[src/rtl/instr_fetch.sv]
// rtl/instr_fetch.sv - instruction fetch stage: PC ownership, credit-limited imem reads, redirect flush
// Responses land in a small FIFO; after a redirect the stale in-flight responses are counted off in FLUSH.
module instr_fetch #(
  parameter logic [31:0] RESET_PC  = 32'h0000_0000,
  parameter int          BUF_DEPTH = 2
) (
  input  logic        clk_i,
  input  logic        rst_i,
  output logic        imem_req_o,
  output logic [31:0] imem_addr_o,
  input  logic        imem_gnt_i,
  input  logic        imem_rvalid_i,
  input  logic [31:0] imem_rdata_i,
  input  logic        redirect_i,
  input  logic [31:0] redirect_pc_i,
  output logic        instr_valid_o,
  input  logic        instr_ready_i,
  output logic [31:0] instruction_o,
  output logic [31:0] pc_o,
  output logic        misalign_o
);

  localparam int PW = (BUF_DEPTH > 1) ? $clog2(BUF_DEPTH) : 1;
  localparam int CW = PW + 1;

  typedef enum logic [1:0] {S_BOOT, S_FETCH, S_FLUSH} state_t;

  state_t          r_state;
  logic [31:0]     r_fetch_pc;
  logic [31:0]     r_resp_pc;
  logic [31:0]     r_buf_instr [BUF_DEPTH];
  logic [31:0]     r_buf_pc    [BUF_DEPTH];
  logic [PW-1:0]   r_wr_ptr;
  logic [PW-1:0]   r_rd_ptr;
  logic [CW-1:0]   r_count;
  logic [CW-1:0]   r_outstanding;
  logic [CW-1:0]   r_discard;
  logic            r_misalign;

  logic            w_redirect;
  logic [31:0]     w_target;
  logic            w_credit;
  logic            w_issue;
  logic            w_take;
  logic            w_drop;
  logic            w_push;
  logic            w_pop;
  logic [CW-1:0]   w_inflight;
  logic [CW-1:0]   w_discard_nxt;

  assign w_redirect    = redirect_i & (r_state != S_BOOT);
  assign w_target      = {redirect_pc_i[31:2], 2'b00};
  assign w_credit      = ({1'b0, r_outstanding} + {1'b0, r_count}) < (CW+1)'(BUF_DEPTH);
  assign imem_req_o    = (r_state == S_FETCH) & ~redirect_i & w_credit;
  assign imem_addr_o   = r_fetch_pc;
  assign w_issue       = imem_req_o & imem_gnt_i;
  // An rvalid with nothing outstanding is a protocol error and is ignored.
  assign w_take        = imem_rvalid_i & (r_discard == '0) & (r_outstanding != '0);
  assign w_drop        = imem_rvalid_i & (r_state == S_FLUSH) & (r_discard != '0);
  assign w_push        = w_take & ~w_redirect;
  assign w_pop         = instr_valid_o & instr_ready_i;
  assign w_inflight    = r_outstanding - CW'(w_take);
  assign w_discard_nxt = r_discard - CW'(w_drop);

  assign instr_valid_o = (r_count != '0);
  assign instruction_o = r_buf_instr[r_rd_ptr];
  assign pc_o          = r_buf_pc[r_rd_ptr];
  assign misalign_o    = r_misalign;

  always_ff @(posedge clk_i or posedge rst_i) begin
    if (rst_i) begin
      r_state       <= S_BOOT;
      r_fetch_pc    <= RESET_PC;
      r_resp_pc     <= RESET_PC;
      r_wr_ptr      <= '0;
      r_rd_ptr      <= '0;
      r_count       <= '0;
      r_outstanding <= '0;
      r_discard     <= '0;
      r_misalign    <= 1'b0;
      for (int i = 0; i < BUF_DEPTH; i++) begin
        r_buf_instr[i] <= '0;
        r_buf_pc[i]    <= '0;
      end
    end else begin
      r_misalign <= w_redirect & (redirect_pc_i[1:0] != 2'b00);
      case (r_state)
        S_BOOT: r_state <= S_FETCH;
        S_FETCH: begin
          if (w_redirect) begin
            r_fetch_pc    <= w_target;
            r_resp_pc     <= w_target;
            r_discard     <= w_inflight;
            r_outstanding <= '0;
            r_count       <= '0;
            r_wr_ptr      <= '0;
            r_rd_ptr      <= '0;
            r_state       <= (w_inflight != '0) ? S_FLUSH : S_FETCH;
          end else begin
            if (w_issue) r_fetch_pc <= r_fetch_pc + 32'd4;
            if (w_push) begin
              r_buf_instr[r_wr_ptr] <= imem_rdata_i;
              r_buf_pc[r_wr_ptr]    <= r_resp_pc;
              r_resp_pc             <= r_resp_pc + 32'd4;
              r_wr_ptr              <= r_wr_ptr + PW'(1);
            end
            if (w_pop) r_rd_ptr <= r_rd_ptr + PW'(1);
            r_outstanding <= r_outstanding + CW'(w_issue) - CW'(w_take);
            r_count       <= r_count + CW'(w_push) - CW'(w_pop);
          end
        end
        S_FLUSH: begin
          // A second redirect only moves the target; the stale count is untouched.
          if (w_redirect) begin
            r_fetch_pc <= w_target;
            r_resp_pc  <= w_target;
          end
          r_discard <= w_discard_nxt;
          if (w_discard_nxt == '0) r_state <= S_FETCH;
        end
        default: r_state <= S_BOOT;
      endcase
    end
  end

endmodule

[config.mk]
export PLATFORM = ihp-sg13g2
export DESIGN_NAME = instr_fetch
export DESIGN_NICKNAME = d
export VERILOG_FILES = /design/src/rtl/instr_fetch.sv
export SDC_FILE = /design/constraint.sdc
export NUM_CORES = 1
export LEC_CHECK = 0
export ABC_CLOCK_PERIOD_IN_PS = 7830
export BUFFER_PORTS_ARGS = -buffer_cell sg13g2_buf_4
export CORE_MARGIN = 17
export CORE_UTILIZATION = 62
export DETAILED_ROUTE_END_ITERATION = 7
export GPL_TIMING_DRIVEN = 0
export PLACE_DENSITY = 0.91
export SLEW_MARGIN = 30
export SYNTH_ARGS = -nofsm -noshare
export SYNTH_HDL_FRONTEND = slang
export SYNTH_SLANG_ARGS = --single-unit
[constraint.sdc]
create_clock -name clk_i -period 7.83 [get_ports clk_i]
set_input_delay 0.783 -clock clk_i [delete_from_list [all_inputs] [get_ports clk_i]]
set_output_delay 0.783 -clock clk_i [all_outputs]
set_load 0.01 [all_outputs]
# [Yosys cells after proc, flatten, opt, wreduce, memory -nomap -nowiden]
# Cells that the tools add are included.
[word_totals] register_bits=203 latch_bits=0 mem_bits_rw=0 mem_bits_ro=0 in_bits=70 output_inout_bits=99 word_cells=99 n_memories=0
[classes] addsub=11 mul=0 div_mod_pow=0 magnitude_cmp=4 eq_ne=7 shifts=0 n_mux=29 bitwise_logic=15 reduce_logical=20
[ops] operator="32-bit 2-to-1 mux" n=12
[ops] operator="64-bit bitwise mux" n=2
[ops] operator="32-bit one-hot mux with 2 select lines" n=2
[ops] operator="32-bit by 3-bit adder with 32-bit output, second input constant" n=2
[ops] operator="32-bit demux with 1-bit select" n=1
[ops] operator="2-bit nonzero test" n=9
[ops] operator="2-bit 2-to-1 mux" n=6
[ops] operator="1-bit AND" n=11
[ops] operator="3-bit AND reduction" n=3
[ops] operator="2-bit AND reduction" n=4
[ops] operator="2-bit by 1-bit subtractor with 2-bit output" n=4
[ops] operator="2-bit zero test" n=3
[ops] operator="3-bit != test, second input constant" n=2
[ops] operator="2-bit one-hot mux with 3 select lines" n=1
[ops] operator="2-bit by 1-bit adder with 2-bit output" n=2
[ops] operator="2-bit greater-or-equal comparator, second input constant" n=2
[ops] operator="1-bit 2-to-1 mux" n=4
[ops] operator="2-bit != test, second input constant" n=2
[ops] operator="1-bit NOT with 2-bit output" n=2
[ops] operator="2-bit one-hot mux with 2 select lines" n=1
[ops] operator="2-bit by 2-bit adder with 3-bit output" n=1
[ops] operator="3-bit by 2-bit less-than comparator with 1-bit output, second input constant" n=1
[ops] operator="1-bit adder, second input constant" n=2
[ops] operator="2-bit by 1-bit equality test with 1-bit output, second input constant" n=1
[ops] operator="other kinds (5)" n=6

# [Logic depth before layout (Yosys ltp)]
# Gate-level depths: netlist of the first run.
[logic_depth] ltp_word=8 depth_mapped=9 mapped_depth_nobuf=5

# [Worst setup path after synthesis of the first run]
# OpenSTA, ideal clock, no wires.
[synth_timing] kind="input -> output" start="input redirect_i" end="output imem_req_o" t_arrival_ns=1.217 t_required_ns=7.047 slack_ns=5.830 stages=3 path_buffers=2 path_cell_list="buf_8 -> buf_1 -> nor4_1"
[synth_via] elab_chain_len=3
[synth_lines] element="start: declaration" line_no="14" rtl="input logic redirect_i,"
[synth_lines] element="1-bit NOT" line_no="54" rtl="assign imem_req_o = (r_state == S_FETCH) & ~redirect_i & w_credit;"
[synth_lines] element="1-bit AND (2 in a row)" line_no="54"
[synth_lines] element="end: declaration" line_no="9" rtl="output logic imem_req_o,"
# No other way between the ends.

# [Worst setup path after layout of the first run]
[layout_timing] start="register r_rd_ptr" end="output pc_o[11]"
[layout_via] elab_chain_len=4
[layout_lines] element="start: declaration" line_no="34" rtl="logic [PW-1:0] r_rd_ptr;"
[layout_lines] element="start signal: assignment" line_no="107" rtl="if (w_pop) r_rd_ptr <= r_rd_ptr + PW'(1);"
[layout_lines] element="1-bit NOT with 2-bit output (implied by the code)" line_no="67" rtl="assign pc_o = r_buf_pc[r_rd_ptr];"
[layout_lines] element="32-bit 2-to-1 mux (implied by the code) (3 in a row)" line_no="67"
[layout_lines] element="end: declaration" line_no="19" rtl="output logic [31:0] pc_o,"
# No other way between the ends. The select of a mux whose other input is x is not followed.

==> summary.txt, run 1 <==
Routing
  • DRC Markers: 0
  • Final routed wire length divided by cell count: 33.5 um
  • Via count: 8896
  • Metal3 wire len: 19.2 mm
  • Number of routed nets with antenna violations: 0
  • Metal4 layer wire length in the routed design: 3.00 mm
  • Metal2 layer wirelength in the final routing: 20.7 mm
  • Highest metal used: Metal5
  • Count of routing violations after the opening detailed-route iteration: 639
  • DR pass1 iterations: 5
  • Aggregate routed wire length: 43.0 mm
  • Via count normalized by instance count: 6.93

Power and ir drop
  • Total internal power: 3290 uW
  • Peak ir drop on the vdd network: 0.00630 V
  • Fraction of power consumed by sequential logic: 0.479
  • Switching component of the power: 1170 uW
  • Power density normalized to cell area: 193 nW/um2
  • Clock share of power: 0.204
  • Switching fraction of total power: 0.263
  • Combinational fraction of design power: 0.318
  • LEAKAGE: 0.601 uW

Synthesis
  • Cell type with the highest aggregate area in the netlist: sg13g2_dfrbpq_1
  • Mean post-synth cell area: 19.1 um2
  • Most instantiated flip-flop cell in the synthesis netlist: sg13g2_dfrbpq_1
  • Yosys warning count: 1
  • Area fraction in and, or, nand and nor cells after synthesis: 0.145
  • Cell area after technology mapping: 18600 um2
  • Compound-gate portion of the synthesized area: 0.101
  • Largest family of logic cells by synthesized area: multiplexers
  • Synthesized netlist cell count: 975
  • Portion of synthesized cell area occupied by the leading cell type: 0.514
  • XOR/XNOR share of the synthesized area: 0.00234
  • Cell variety after synth: 35
  • Top area cells in the synthesized netlist: sg13g2_dfrbpq_1 (51%), sg13g2_mux2_1 (17%), sg13g2_o21ai_1 (4.7%), sg13g2_nand2_1 (2.6%), sg13g2_a21oi_1 (2.0%)
  • Post-synth top cells: sg13g2_dfrbpq_1 (195), sg13g2_mux2_1 (174), sg13g2_o21ai_1 (96)
  • Mux share of post-synthesis cell area: 0.170
  • Most common cell in the synthesized netlist: sg13g2_dfrbpq_1
  • Share of synthesized area occupied by flip-flops and latches: 0.514
  • Synthesized flop and latch total: 195

Placed design
  • Final estimated routing congestion in global placement: 0.518
  • Total cell area at the placement stage: 21600 um2
  • Count of buffers from port buffering: 163
  • DP HPWL: 33.0 mm
  • Worst setup slack before clock tree synthesis: 5.06 ns

Final layout
  • Area growth syn-to-layout: 24.6%
  • Design Area, Final: 23200 um2
  • Post-layout util: 0.788
  • Number of filler instances in the final layout: 1087
  • Net count, final: 1353
  • Layout cell share with drive strength beyond 1: 0.213
  • Inserted Diodes: 0

Timing
  • Number of max-fanout violations in the final report: 1
  • Final hold vios: 0
  • Fmax: 0.399 GHz
  • Setup-violating endpoint count in the final report: 0
  • Final worst path period need: 2.51 ns
  • Final Max Tran Viols: 0
  • RSZ-0062 raised after global routing: no
  • Slew of the pin with the lowest slew margin: 0.338 ns
  • Final period utilization: 0.320
  • Setup TNS after final layout: 0 ns
  • Tightest hold margin: 0.281 ns
  • Worst setup skew after layout: 0.00938 ns
  • Least setup slack across all paths after layout: 5.32 ns
  • Slew margin rel.: 0.865

Floorplan
  • Number of placement rows: 45
  • Starting utilization of the core area: 0.632
  • Overall die width: 207 um
  • Number of top-level design ports: 169
  • Total Die Area: 42900 um2
  • Die boundary height: 207 um
  • CORE AREA: 29400 um2
  • Number of well taps: 0

Global route
  • Vias in the first global route: 8972
  • Antenna violations before repair: 0
  • All-layer global routing usage: 0.133
  • Wire length of the first global-routing pass: 65.2 mm
  • Total gr overflow: 0
  • Pin count of the biggest net entering global routing: 17

Critical path
  • Type of origin of the critical path: flop
  • Worst Path Max Fanout: 8
  • Logic depth of the worst register-to-register path: 11
  • Critical path class: reg2out
  • Required time worst endpoint: 7.05 ns
  • Arrival @ worst endpoint: 1.72 ns
  • Nature of the critical path endpoint: output port

Run status
  • Run status: finished with violations
  • Violations in the final reports: fanout limit

Worst hold path
  • Worst min-delay path category: reg2reg
  • Cell depth of the worst hold path: 2

CTS
  • Number of H-tree branching levels: 5
  • TritonCTS clock tree: built
  • Maximum root-to-sink buffer count: 3
  • Cts-stage hold buffer count: 0
  • Clock latency of the later-clocked register in the worst-skew pair: 0.37 ns
  • Clock-pin slew on the worst setup and hold paths: 0.03 ns
  • CTS root buffer: sg13g2_buf_8
  • TritonCTS buffer count: 49
  • Number of clock sinks: 195
  • Post-cts gate resize count: 0
  • Total setup buffers inserted after CTS: 0

Flow run
  • Maxcap violations: 0
kinds of logic (layout without fill, tap and decap cells):
logic type,after synthesis,after routing
DFF,195,195
and+or+nand+nor,285,285
xor gates and xnor gates,3,3
buffers and inverters,128,434
AOI/OAI and AO/OA,189,189
other,1,4
muxes,174,174
stage by stage:
stage / total power, uW / instances
floorplan: 2910 / 978
global placement: 3460 / 1141
detailed placement: 3540 / 1232
CTS: 4460 / 1284
global route: 4650 / 1284
finish: 4470 / 1284
final timing paths:
kind                                          start                          end  slack (ns)
max in group asynchronous                     rst_i     r_buf_pc[26]$_DFFE_PP0P_        6.21
min                        r_buf_pc[20]$_DFFE_PP0P_     r_buf_pc[20]$_DFFE_PP0P_        0.28
max                            r_rd_ptr$_DFFE_PP0P_                     pc_o[11]        5.32
min in group asynchronous                     rst_i    r_resp_pc[24]$_DFFE_PP0P_        1.02
min reg2reg                r_buf_pc[20]$_DFFE_PP0P_     r_buf_pc[20]$_DFFE_PP0P_        0.28
max reg2reg                  r_state[0]$_DFFE_PP0P_  r_buf_instr[61]$_DFFE_PP0P_        5.49
cell usage in the layout, fill, tap and decap left out, types with 4 or more instances in the layout:
| master | netlist | routed |
|---|---|---|
| sg13g2_and3_1 | 9 | 9 |
| sg13g2_nor4_2 | 10 | 10 |
| sg13g2_nand2_1 | 66 | 66 |
| sg13g2_nand3_1 | 33 | 33 |
| sg13g2_buf_1 | 47 | 138 |
| sg13g2_nor2_1 | 39 | 39 |
| sg13g2_buf_16 | 0 | 16 |
| sg13g2_buf_8 | 14 | 47 |
| sg13g2_buf_4 | 18 | 181 |
| sg13g2_and2_1 | 12 | 12 |
| sg13g2_tielo | 1 | 4 |
| sg13g2_and4_1 | 5 | 5 |
| sg13g2_buf_2 | 15 | 15 |
| sg13g2_a22oi_1 | 27 | 27 |
| sg13g2_nor3_1 | 18 | 18 |
| sg13g2_mux2_1 | 174 | 174 |
| sg13g2_nor2b_1 | 8 | 8 |
| sg13g2_dfrbpq_1 | 195 | 195 |
| sg13g2_or2_1 | 16 | 16 |
| sg13g2_a21oi_1 | 40 | 40 |
| sg13g2_inv_1 | 34 | 37 |
| sg13g2_nand2b_1 | 18 | 18 |
| sg13g2_nand4_1 | 32 | 32 |
| sg13g2_o21ai_1 | 96 | 96 |
| sg13g2_a221oi_1 | 7 | 7 |
| sg13g2_nor4_1 | 11 | 11 |
| sg13g2_a21o_1 | 17 | 17 |
critical path: stages (launching register included):
cell and delay [ns]:
sg13g2_dfrbpq_1 0.18, sg13g2_buf_1 0.14, sg13g2_buf_1 0.25, sg13g2_buf_1 0.18
sg13g2_buf_1 0.26, sg13g2_mux2_1 0.24, sg13g2_buf_4 0.09
sequential cells by signal, indices dropped and copies added (netlist names):
signal and flops:
r_buf_instr 64, r_buf_pc 60, imem_addr_o 30, r_resp_pc 30, r_count 2, r_discard 2
r_outstanding 2, r_state 2, misalign_o 1, r_rd_ptr 1, r_wr_ptr 1
final cells by class:
type / count / area (um2) / area share
buffer: 94 / 1070 / 0.0462
clock buffer: 49 / 1500 / 0.0650
clock inverter: 3 / 16.3 / 0.000705
inverter: 34 / 185 / 0.00799
multi-input combinational: 651 / 7770 / 0.336
sequential: 195 / 9550 / 0.413
tie: 4 / 29.0 / 0.00125
timing repair buffer: 254 / 3030 / 0.131
power by group through the flow:
| stage | logic, uW | clock network (uW) | registers, uW |
|---|---|---|---|
| 2_1_floorplan | 806 | 0 | 2110 |
| 3_3_place_gp | 1320 | 0 | 2140 |
| 3_5_place_dp | 1390 | 0 | 2140 |
| 4_1_cts | 1420 | 912 | 2130 |
| 5_1_grt | 1530 | 954 | 2170 |
| 6_report | 1420 | 911 | 2140 |
per-layer routing:
metal / global-route usage / vias to the layer above
Metal1: - / 4245
Metal5: 0 / -
Metal3: 0.209 / 450
Metal4: 0.00989 / 6
Metal2: 0.324 / 4195
Note: power is estimated with default switching activity, not from simulation.
==> run 2: changes to the inputs <==
Settings changed: ABC_AREA set to 1, ABC_CLOCK_PERIOD_IN_PS 7830 to 2470, CORE_UTILIZATION 62 to 57, PLACE_DENSITY 0.91 to 0.86.
Clock period 7.83 ns to 2.47 ns, I/O delays scaled along.
==> run 2 against run 1 <==
Net effect: routed wire length down 5.4%; clock power rose to 3.2 times the previous value; first-iteration DRC count down 20%; non-clock buffer count up 9; global-route usage down 0.92 points; sequential cell count unchanged; power rose to 2.9 times the previous value; the flow finishes with violations (fanout limit, setup timing); via count up 0.85%; final cell count up 11%; die area up 1.2%.
==> summary.txt, run 2 <==
Run status
  • Run status: finished with violations
  • Violations in the final reports: fanout limit, setup timing

CTS
  • TritonCTS clock tree: built
  • CTS root buffer: sg13g2_buf_8
  • Clock-pin slew on the worst setup and hold paths: 0.03 ns
  • TritonCTS buffer count: 49
  • Number of H-tree branching levels: 5
  • Maximum root-to-sink buffer count: 3
  • Clock latency of the later-clocked register in the worst-skew pair: 0.38 ns
  • Number of clock sinks: 195

Timing
  • Final period utilization: 1.03
  • Number of max-fanout violations in the final report: 1
  • Tightest hold margin: 0.0598 ns
  • Fmax: 0.393 GHz
  • Final worst path period need: 2.54 ns
  • Final Max Tran Viols: 0
  • Worst setup skew after layout: 0.0106 ns
  • Least setup slack across all paths after layout: -0.0750 ns
  • Slew of the pin with the lowest slew margin: 0.281 ns
  • Slew margin rel.: 0.888
  • Setup TNS after final layout: -0.177 ns
  • Setup-violating endpoint count in the final report: 4
  • Final hold vios: 0
  • RSZ-0062 raised after global routing: yes

Synthesis
  • Post-synth top cells: sg13g2_nand2_1 (209), sg13g2_dfrbpq_1 (195), sg13g2_o21ai_1 (150)
  • Portion of synthesized cell area occupied by the leading cell type: 0.551
  • Most instantiated flip-flop cell in the synthesis netlist: sg13g2_dfrbpq_1
  • Yosys warning count: 1
  • Synthesized flop and latch total: 195
  • Most common cell in the synthesized netlist: sg13g2_nand2_1
  • Share of synthesized area occupied by flip-flops and latches: 0.551
  • Cell area after technology mapping: 17300 um2
  • Mean post-synth cell area: 16.0 um2
  • Cell variety after synth: 25
  • Top area cells in the synthesized netlist: sg13g2_dfrbpq_1 (55%), sg13g2_nand2_1 (8.8%), sg13g2_o21ai_1 (7.9%), sg13g2_mux2_1 (6.5%), sg13g2_inv_1 (4.4%)
  • Cell type with the highest aggregate area in the netlist: sg13g2_dfrbpq_1
  • Synthesized netlist cell count: 1082

Critical path
  • Critical path class: reg2reg
  • Cell type group with the largest total delay on the critical path: simple AND/OR/NAND/NOR gates
  • Cells along the critical path: nand2_2 > nor3_2 > nand4_1 > nor3_2 > nand4_1 > nor3_2 > nand4_1 > nor3_2 > nand4_1 > nor3_2 > nand3_1 > buf_2 > nor2_1 > inv_1 > nand2_1 > nand3_1 > a22oi_1
  • Type of origin of the critical path: flop
  • Cell with the largest stage delay on the worst path: sg13g2_dfrbpq_2
  • Number of buffer and inverter instances along the worst setup path: 2
  • Most numerous cell on the critical path: sg13g2_nor3_2
  • Worst Path Max Fanout: 4
  • Nature of the critical path endpoint: flop
  • Arrival @ worst endpoint: 2.78 ns
  • Required time worst endpoint: 2.71 ns
  • Crit-path max cell delay: 0.20 ns

Floorplan
  • Number of top-level design ports: 169
  • Die boundary height: 208 um
  • Number of well taps: 0
  • Number of placement rows: 45
  • Total Die Area: 43400 um2
  • Starting utilization of the core area: 0.586
  • CORE AREA: 29600 um2
  • Overall die width: 208 um

Routing
  • DRC Markers: 0
  • Aggregate routed wire length: 40.7 mm
  • Via count: 8972
  • Via count normalized by instance count: 6.27
  • DR pass1 iterations: 5
  • Number of routed nets with antenna violations: 0
  • Final routed wire length divided by cell count: 28.4 um
  • Count of routing violations after the opening detailed-route iteration: 513

Global route
  • Total gr overflow: 0
  • Metal3 GRT Util: 0.193
  • Wire length of the first global-routing pass: 61.9 mm
  • Pin count of the biggest net entering global routing: 17
  • Most utilized layer in the global route result: Metal2
  • Antenna violations before repair: 0
  • Vias in the first global route: 9062
  • Metal4 track demand over resource: 0.00471
  • All-layer global routing usage: 0.123
  • Metal2 routing resource usage after global routing: 0.308

Flow run
  • Maxcap violations: 0

Placed design
  • Final estimated routing congestion in global placement: 0.521
  • Total cell area at the placement stage: 20400 um2
  • DP HPWL: 30.3 mm
  • Count of buffers from port buffering: 163

Power and ir drop
  • Clock share of power: 0.222
  • Power density normalized to cell area: 588 nW/um2
  • Switching fraction of total power: 0.262
  • Total internal power: 9670 uW
  • Combinational fraction of design power: 0.290
  • Switching component of the power: 3430 uW
  • Tot Pwr: 13100 uW
  • Fraction of power consumed by sequential logic: 0.488
  • LEAKAGE: 0.650 uW
  • Peak ir drop on the vdd network: 0.00894 V

Final layout
  • Area growth syn-to-layout: 28.4%
  • Area of the multi-input gates: 6540 um2
  • Layout cell share with drive strength beyond 1: 0.180
  • Number of filler instances in the final layout: 1180
  • Inserted Diodes: 0
  • Commonest cells after routing, fill and taps aside: sg13g2_nand2_1 (205), sg13g2_dfrbpq_1 (190), sg13g2_buf_1 (186)
  • Leading registers by flop count: r_buf_instr (64), r_buf_pc (60)
  • Register area: 9560 um2
  • Reg with most FFs: r_buf_instr
  • Leading cell type in the layout, fill and taps excluded: sg13g2_nand2_1
  • Design Area, Final: 22300 um2
  • Net count, final: 1500
  • Max reg flops: 64
  • Post-layout util: 0.753

Worst hold path
  • Worst min-delay path category: in2reg
[run 2: path summary, 6_finish.rpt]
kind / cells after the start / end / slack (ns) / startpoint
worst max-delay path: 17 / imem_addr_o[29]$_DFFE_PP0P_ / -0.07 / imem_addr_o[2]$_DFFE_PP0P_
max in group asynchronous: 7 / r_buf_instr[24]$_DFFE_PP0P_ / 1.19 / rst_i
min in group asynchronous: 4 / imem_addr_o[28]$_DFFE_PP0P_ / 0.43 / rst_i
worst max register to register: 17 / imem_addr_o[29]$_DFFE_PP0P_ / -0.07 / imem_addr_o[2]$_DFFE_PP0P_
worst min-delay path: 3 / r_buf_instr[58]$_DFFE_PP0P_ / 0.06 / imem_rdata_i[26]
worst min register to register: 2 / r_buf_instr[63]$_DFFE_PP0P_ / 0.28 / r_buf_instr[63]$_DFFE_PP0P_
[run 2: cell type report]
type | instances | share of cell area
flip-flops and latches | 195 | 0.430
multi-input cells | 680 | 0.294
repair buffers | 294 | 0.149
clock buffers | 49 | 0.0676
inverters | 143 | 0.0356
plain buffers | 63 | 0.0217
tie cells | 4 | 0.00130
clock inverters | 3 | 0.000734
[run 2: layer usage]
layer	vias up	routed length (um)	share of wire
Metal1	4452	-	-
Metal2	4139	20500	0.50
Metal3	378	17900	0.44
Metal4	3	2290	0.056
Metal5	-	16	0.00039
[run 2: power by group through the flow]
stage,clock network (uW),registers (uW),logic (uW)
final,2900,6390,3800
after detailed placement,0,6400,3710
after floorplan,0,6350,2040
after CTS,2900,6370,3760
after global routing,3020,6470,4180
after global placement,0,6390,3480
[run 2: stage by stage]
| step | cells | setup slack, ns |
|---|---|---|
| after floorplan | 1085 | 0.139 |
| after global placement | 1248 | -0.365 |
| after detailed placement | 1337 | -0.405 |
| after CTS | 1408 | 0.00542 |
| after global routing | 1431 | -0.209 |
| final | 1431 | -0.0750 |
[run 2: repair_timing]
action | 4_1_cts | 5_1_grt
setup buffers | 19 | 24
endpoints found under the setup margin | 11 | 33
gates cloned | 0 | 0
pin swaps | 13 | 28
gates resized for setup | 0 | 20
hold buffers | 0 | 0
[run 2: worst reg2reg max path, delay by kind of cell, from the launching register on]
family	cells	stage delay (ns)
AND/OR/NAND/NOR	14	1.93
flip-flops	1	0.20
buffers and inverters	2	0.19
AO/OA/AOI/OAI	1	0.09
[run 2: logic make-up after synthesis]
kind of cell	synth area share
AND/OR/NAND/NOR	0.159
AO/OA/AOI/OAI	0.148
buffers and inverters	0.0730
flip-flops	0.551
multiplexers	0.0649
XOR/XNOR	0.00335
other	0.000419
==> run 3: changes to the inputs <==
Settings changed: CORE_MARGIN 17 to 18, GPL_TIMING_DRIVEN 0 to not set.
==> run 3 against run 2 <==
Net effect: sequential share of layout area increased by 0.51 points; power down 1.1%; die area is 1.9% higher; clock-buffer cell count unchanged; highest routed layer unchanged; maximum frequency shrank 0.24%; clock skew rose by 0.0012 ns; first-iteration DRC count is 0.97% lower; the run still ends with fanout limit, setup timing unresolved.
==> summary.txt, run 3 (synthesis results as in run 2) <==
Routing
  • DR pass1 iterations: 5
  • Via count normalized by instance count: 6.08
  • DRC Markers: 0
  • Number of routed nets with antenna violations: 0
  • Aggregate routed wire length: 36.0 mm
  • Final routed wire length divided by cell count: 25.8 um
  • Count of routing violations after the opening detailed-route iteration: 508
  • Via count: 8494

Run status
  • Violations in the final reports: fanout limit, setup timing
  • Run status: finished with violations

Global route
  • All-layer global routing usage: 0.107
  • Pin count of the biggest net entering global routing: 17
  • Wire length of the first global-routing pass: 56.1 mm
  • Antenna violations before repair: 0
  • Total gr overflow: 0
  • Vias in the first global route: 8471

Timing
  • Setup-violating endpoint count in the final report: 3
  • Setup TNS after final layout: -0.130 ns
  • Final hold vios: 0
  • Number of max-fanout violations in the final report: 1
  • Slew margin rel.: 0.842
  • RSZ-0062 raised after global routing: yes
  • Final Max Tran Viols: 0
  • Slew of the pin with the lowest slew margin: 0.397 ns
  • Least setup slack across all paths after layout: -0.0810 ns
  • Final worst path period need: 2.55 ns
  • Fmax: 0.392 GHz
  • Worst setup skew after layout: 0.0118 ns
  • Final period utilization: 1.03

Critical path
  • Critical path class: reg2reg
  • Required time worst endpoint: 2.72 ns
  • Nature of the critical path endpoint: flop
  • Number of buffer and inverter instances along the worst setup path: 1
  • Cell type group with the largest total delay on the critical path: simple AND/OR/NAND/NOR gates
  • Type of origin of the critical path: flop
  • Arrival @ worst endpoint: 2.80 ns
  • Cell with the largest stage delay on the worst path: sg13g2_nand4_1
  • Crit-path max cell delay: 0.26 ns
  • Worst Path Max Fanout: 4
  • Cells along the critical path: nand2_2 > nor3_2 > nand4_1 > nor3_2 > nand4_1 > nor3_2 > nand4_1 > nor3_2 > nand4_1 > nor3_2 > nand3_1 > nor3_2 > buf_2 > nand2_2 > nand2_2 > nand3_1 > a21oi_1
  • Most numerous cell on the critical path: sg13g2_nor3_2

Final layout
  • Commonest cells after routing, fill and taps aside: sg13g2_nand2_1 (207), sg13g2_dfrbpq_1 (190), sg13g2_buf_4 (165)
  • Register area: 9560 um2
  • Area growth syn-to-layout: 26.8%
  • Inserted Diodes: 0
  • Net count, final: 1465
  • Design Area, Final: 22000 um2
  • Reg with most FFs: r_buf_instr
  • Max reg flops: 64
  • Leading registers by flop count: r_buf_instr (64), r_buf_pc (60)
  • Number of filler instances in the final layout: 1226
  • Leading cell type in the layout, fill and taps excluded: sg13g2_nand2_1
  • Layout cell share with drive strength beyond 1: 0.182
  • Area of the multi-input gates: 6520 um2

Placed design
  • Count of buffers from port buffering: 164
  • Final estimated routing congestion in global placement: 0.523
  • DP HPWL: 27.3 mm
  • Total cell area at the placement stage: 20300 um2

CTS
  • Number of clock sinks: 195
  • Number of H-tree branching levels: 5
  • Clock latency of the later-clocked register in the worst-skew pair: 0.37 ns
  • TritonCTS buffer count: 49
  • Cts-stage hold buffer count: 0
  • CTS root buffer: sg13g2_buf_8
  • Maximum root-to-sink buffer count: 3
  • Clock-pin slew on the worst setup and hold paths: 0.03 ns
  • TritonCTS clock tree: built

Floorplan
  • Number of placement rows: 45
  • Number of well taps: 0
  • Total Die Area: 44300 um2
  • CORE AREA: 29600 um2
  • Overall die width: 210 um
  • Number of top-level design ports: 169
  • Die boundary height: 210 um
  • Starting utilization of the core area: 0.586

Worst hold path
  • Worst min-delay path category: in2reg

Power and ir drop
  • Power density normalized to cell area: 589 nW/um2
  • Peak ir drop on the vdd network: 0.0135 V
  • LEAKAGE: 0.658 uW

Flow run
  • Maxcap violations: 0
==> run 3: path summary, 6_finish.rpt <==
path / endpoint / slack, ns / depth (start not counted) / from
worst max-delay path: r_resp_pc[31]$_DFFE_PP0P_ / -0.08 / 17 / r_resp_pc[2]$_DFFE_PP0P_
worst min-delay path: r_buf_instr[21]$_DFFE_PP0P_ / 0.06 / 3 / imem_rdata_i[21]
worst max register to register: r_resp_pc[31]$_DFFE_PP0P_ / -0.08 / 17 / r_resp_pc[2]$_DFFE_PP0P_
worst min register to register: r_buf_pc[62]$_DFFE_PP0P_ / 0.28 / 2 / r_buf_pc[62]$_DFFE_PP0P_
max in group asynchronous: r_buf_instr[12]$_DFFE_PP0P_ / 1.51 / 5 / rst_i
min in group asynchronous: r_buf_instr[24]$_DFFE_PP0P_ / 0.17 / 2 / rst_i
==> run 3: area by class of cell <==
class | count | share of cell area
Clock inverter | 3 | 0.000743
Sequential cell | 195 | 0.435
Clock buffer | 49 | 0.0684
Timing Repair Buffer | 322 | 0.162
Inverter | 143 | 0.0358
Tie cell | 4 | 0.00132
Multi-Input combinational cell | 680 | 0.297
==> run 3: per-layer routing <==
metal,track usage,vias to the layer above,wire (um)
Metal1,-,4372,-
Metal2,0.268,3878,18800
Metal3,0.169,242,15900
Metal4,0.0000995,2,1270
Metal5,0,-,8
==> run 3: stage by stage <==
step | cells | hold WS [ns] | setup slack (ns) | total power, uW | utilization
after global routing | 1396 | 0.0401 | -0.222 | 13500 | 0.744
after CTS | 1372 | 0.0335 | 0.00404 | 12900 | 0.737
after global placement | 1320 | 0.277 | 0.143 | 9890 | 0.686
after detailed placement | 1320 | 0.281 | 0.0140 | 10000 | 0.686
final | 1396 | 0.0621 | -0.0810 | 12900 | 0.744
after floorplan | 1085 | 0.268 | 0.139 | 8380 | -
==> run 3: worst min-delay path: stages <==
cell            delay [ns]
sg13g2_buf_4          0.06
sg13g2_inv_1          0.04
sg13g2_o21ai_1        0.06
==> run 3: timing repair <==
action                                  in CTS  in global routing
setup buffers                                0                 24
gates resized for setup                      0                 11
endpoints found under the setup margin       0                  8
==> run 3: power by group <==
group          switching [uW]  internal, uW
logic                    1920          1750
registers                 468          5950
clock network             935          1920
total                    3320          9630
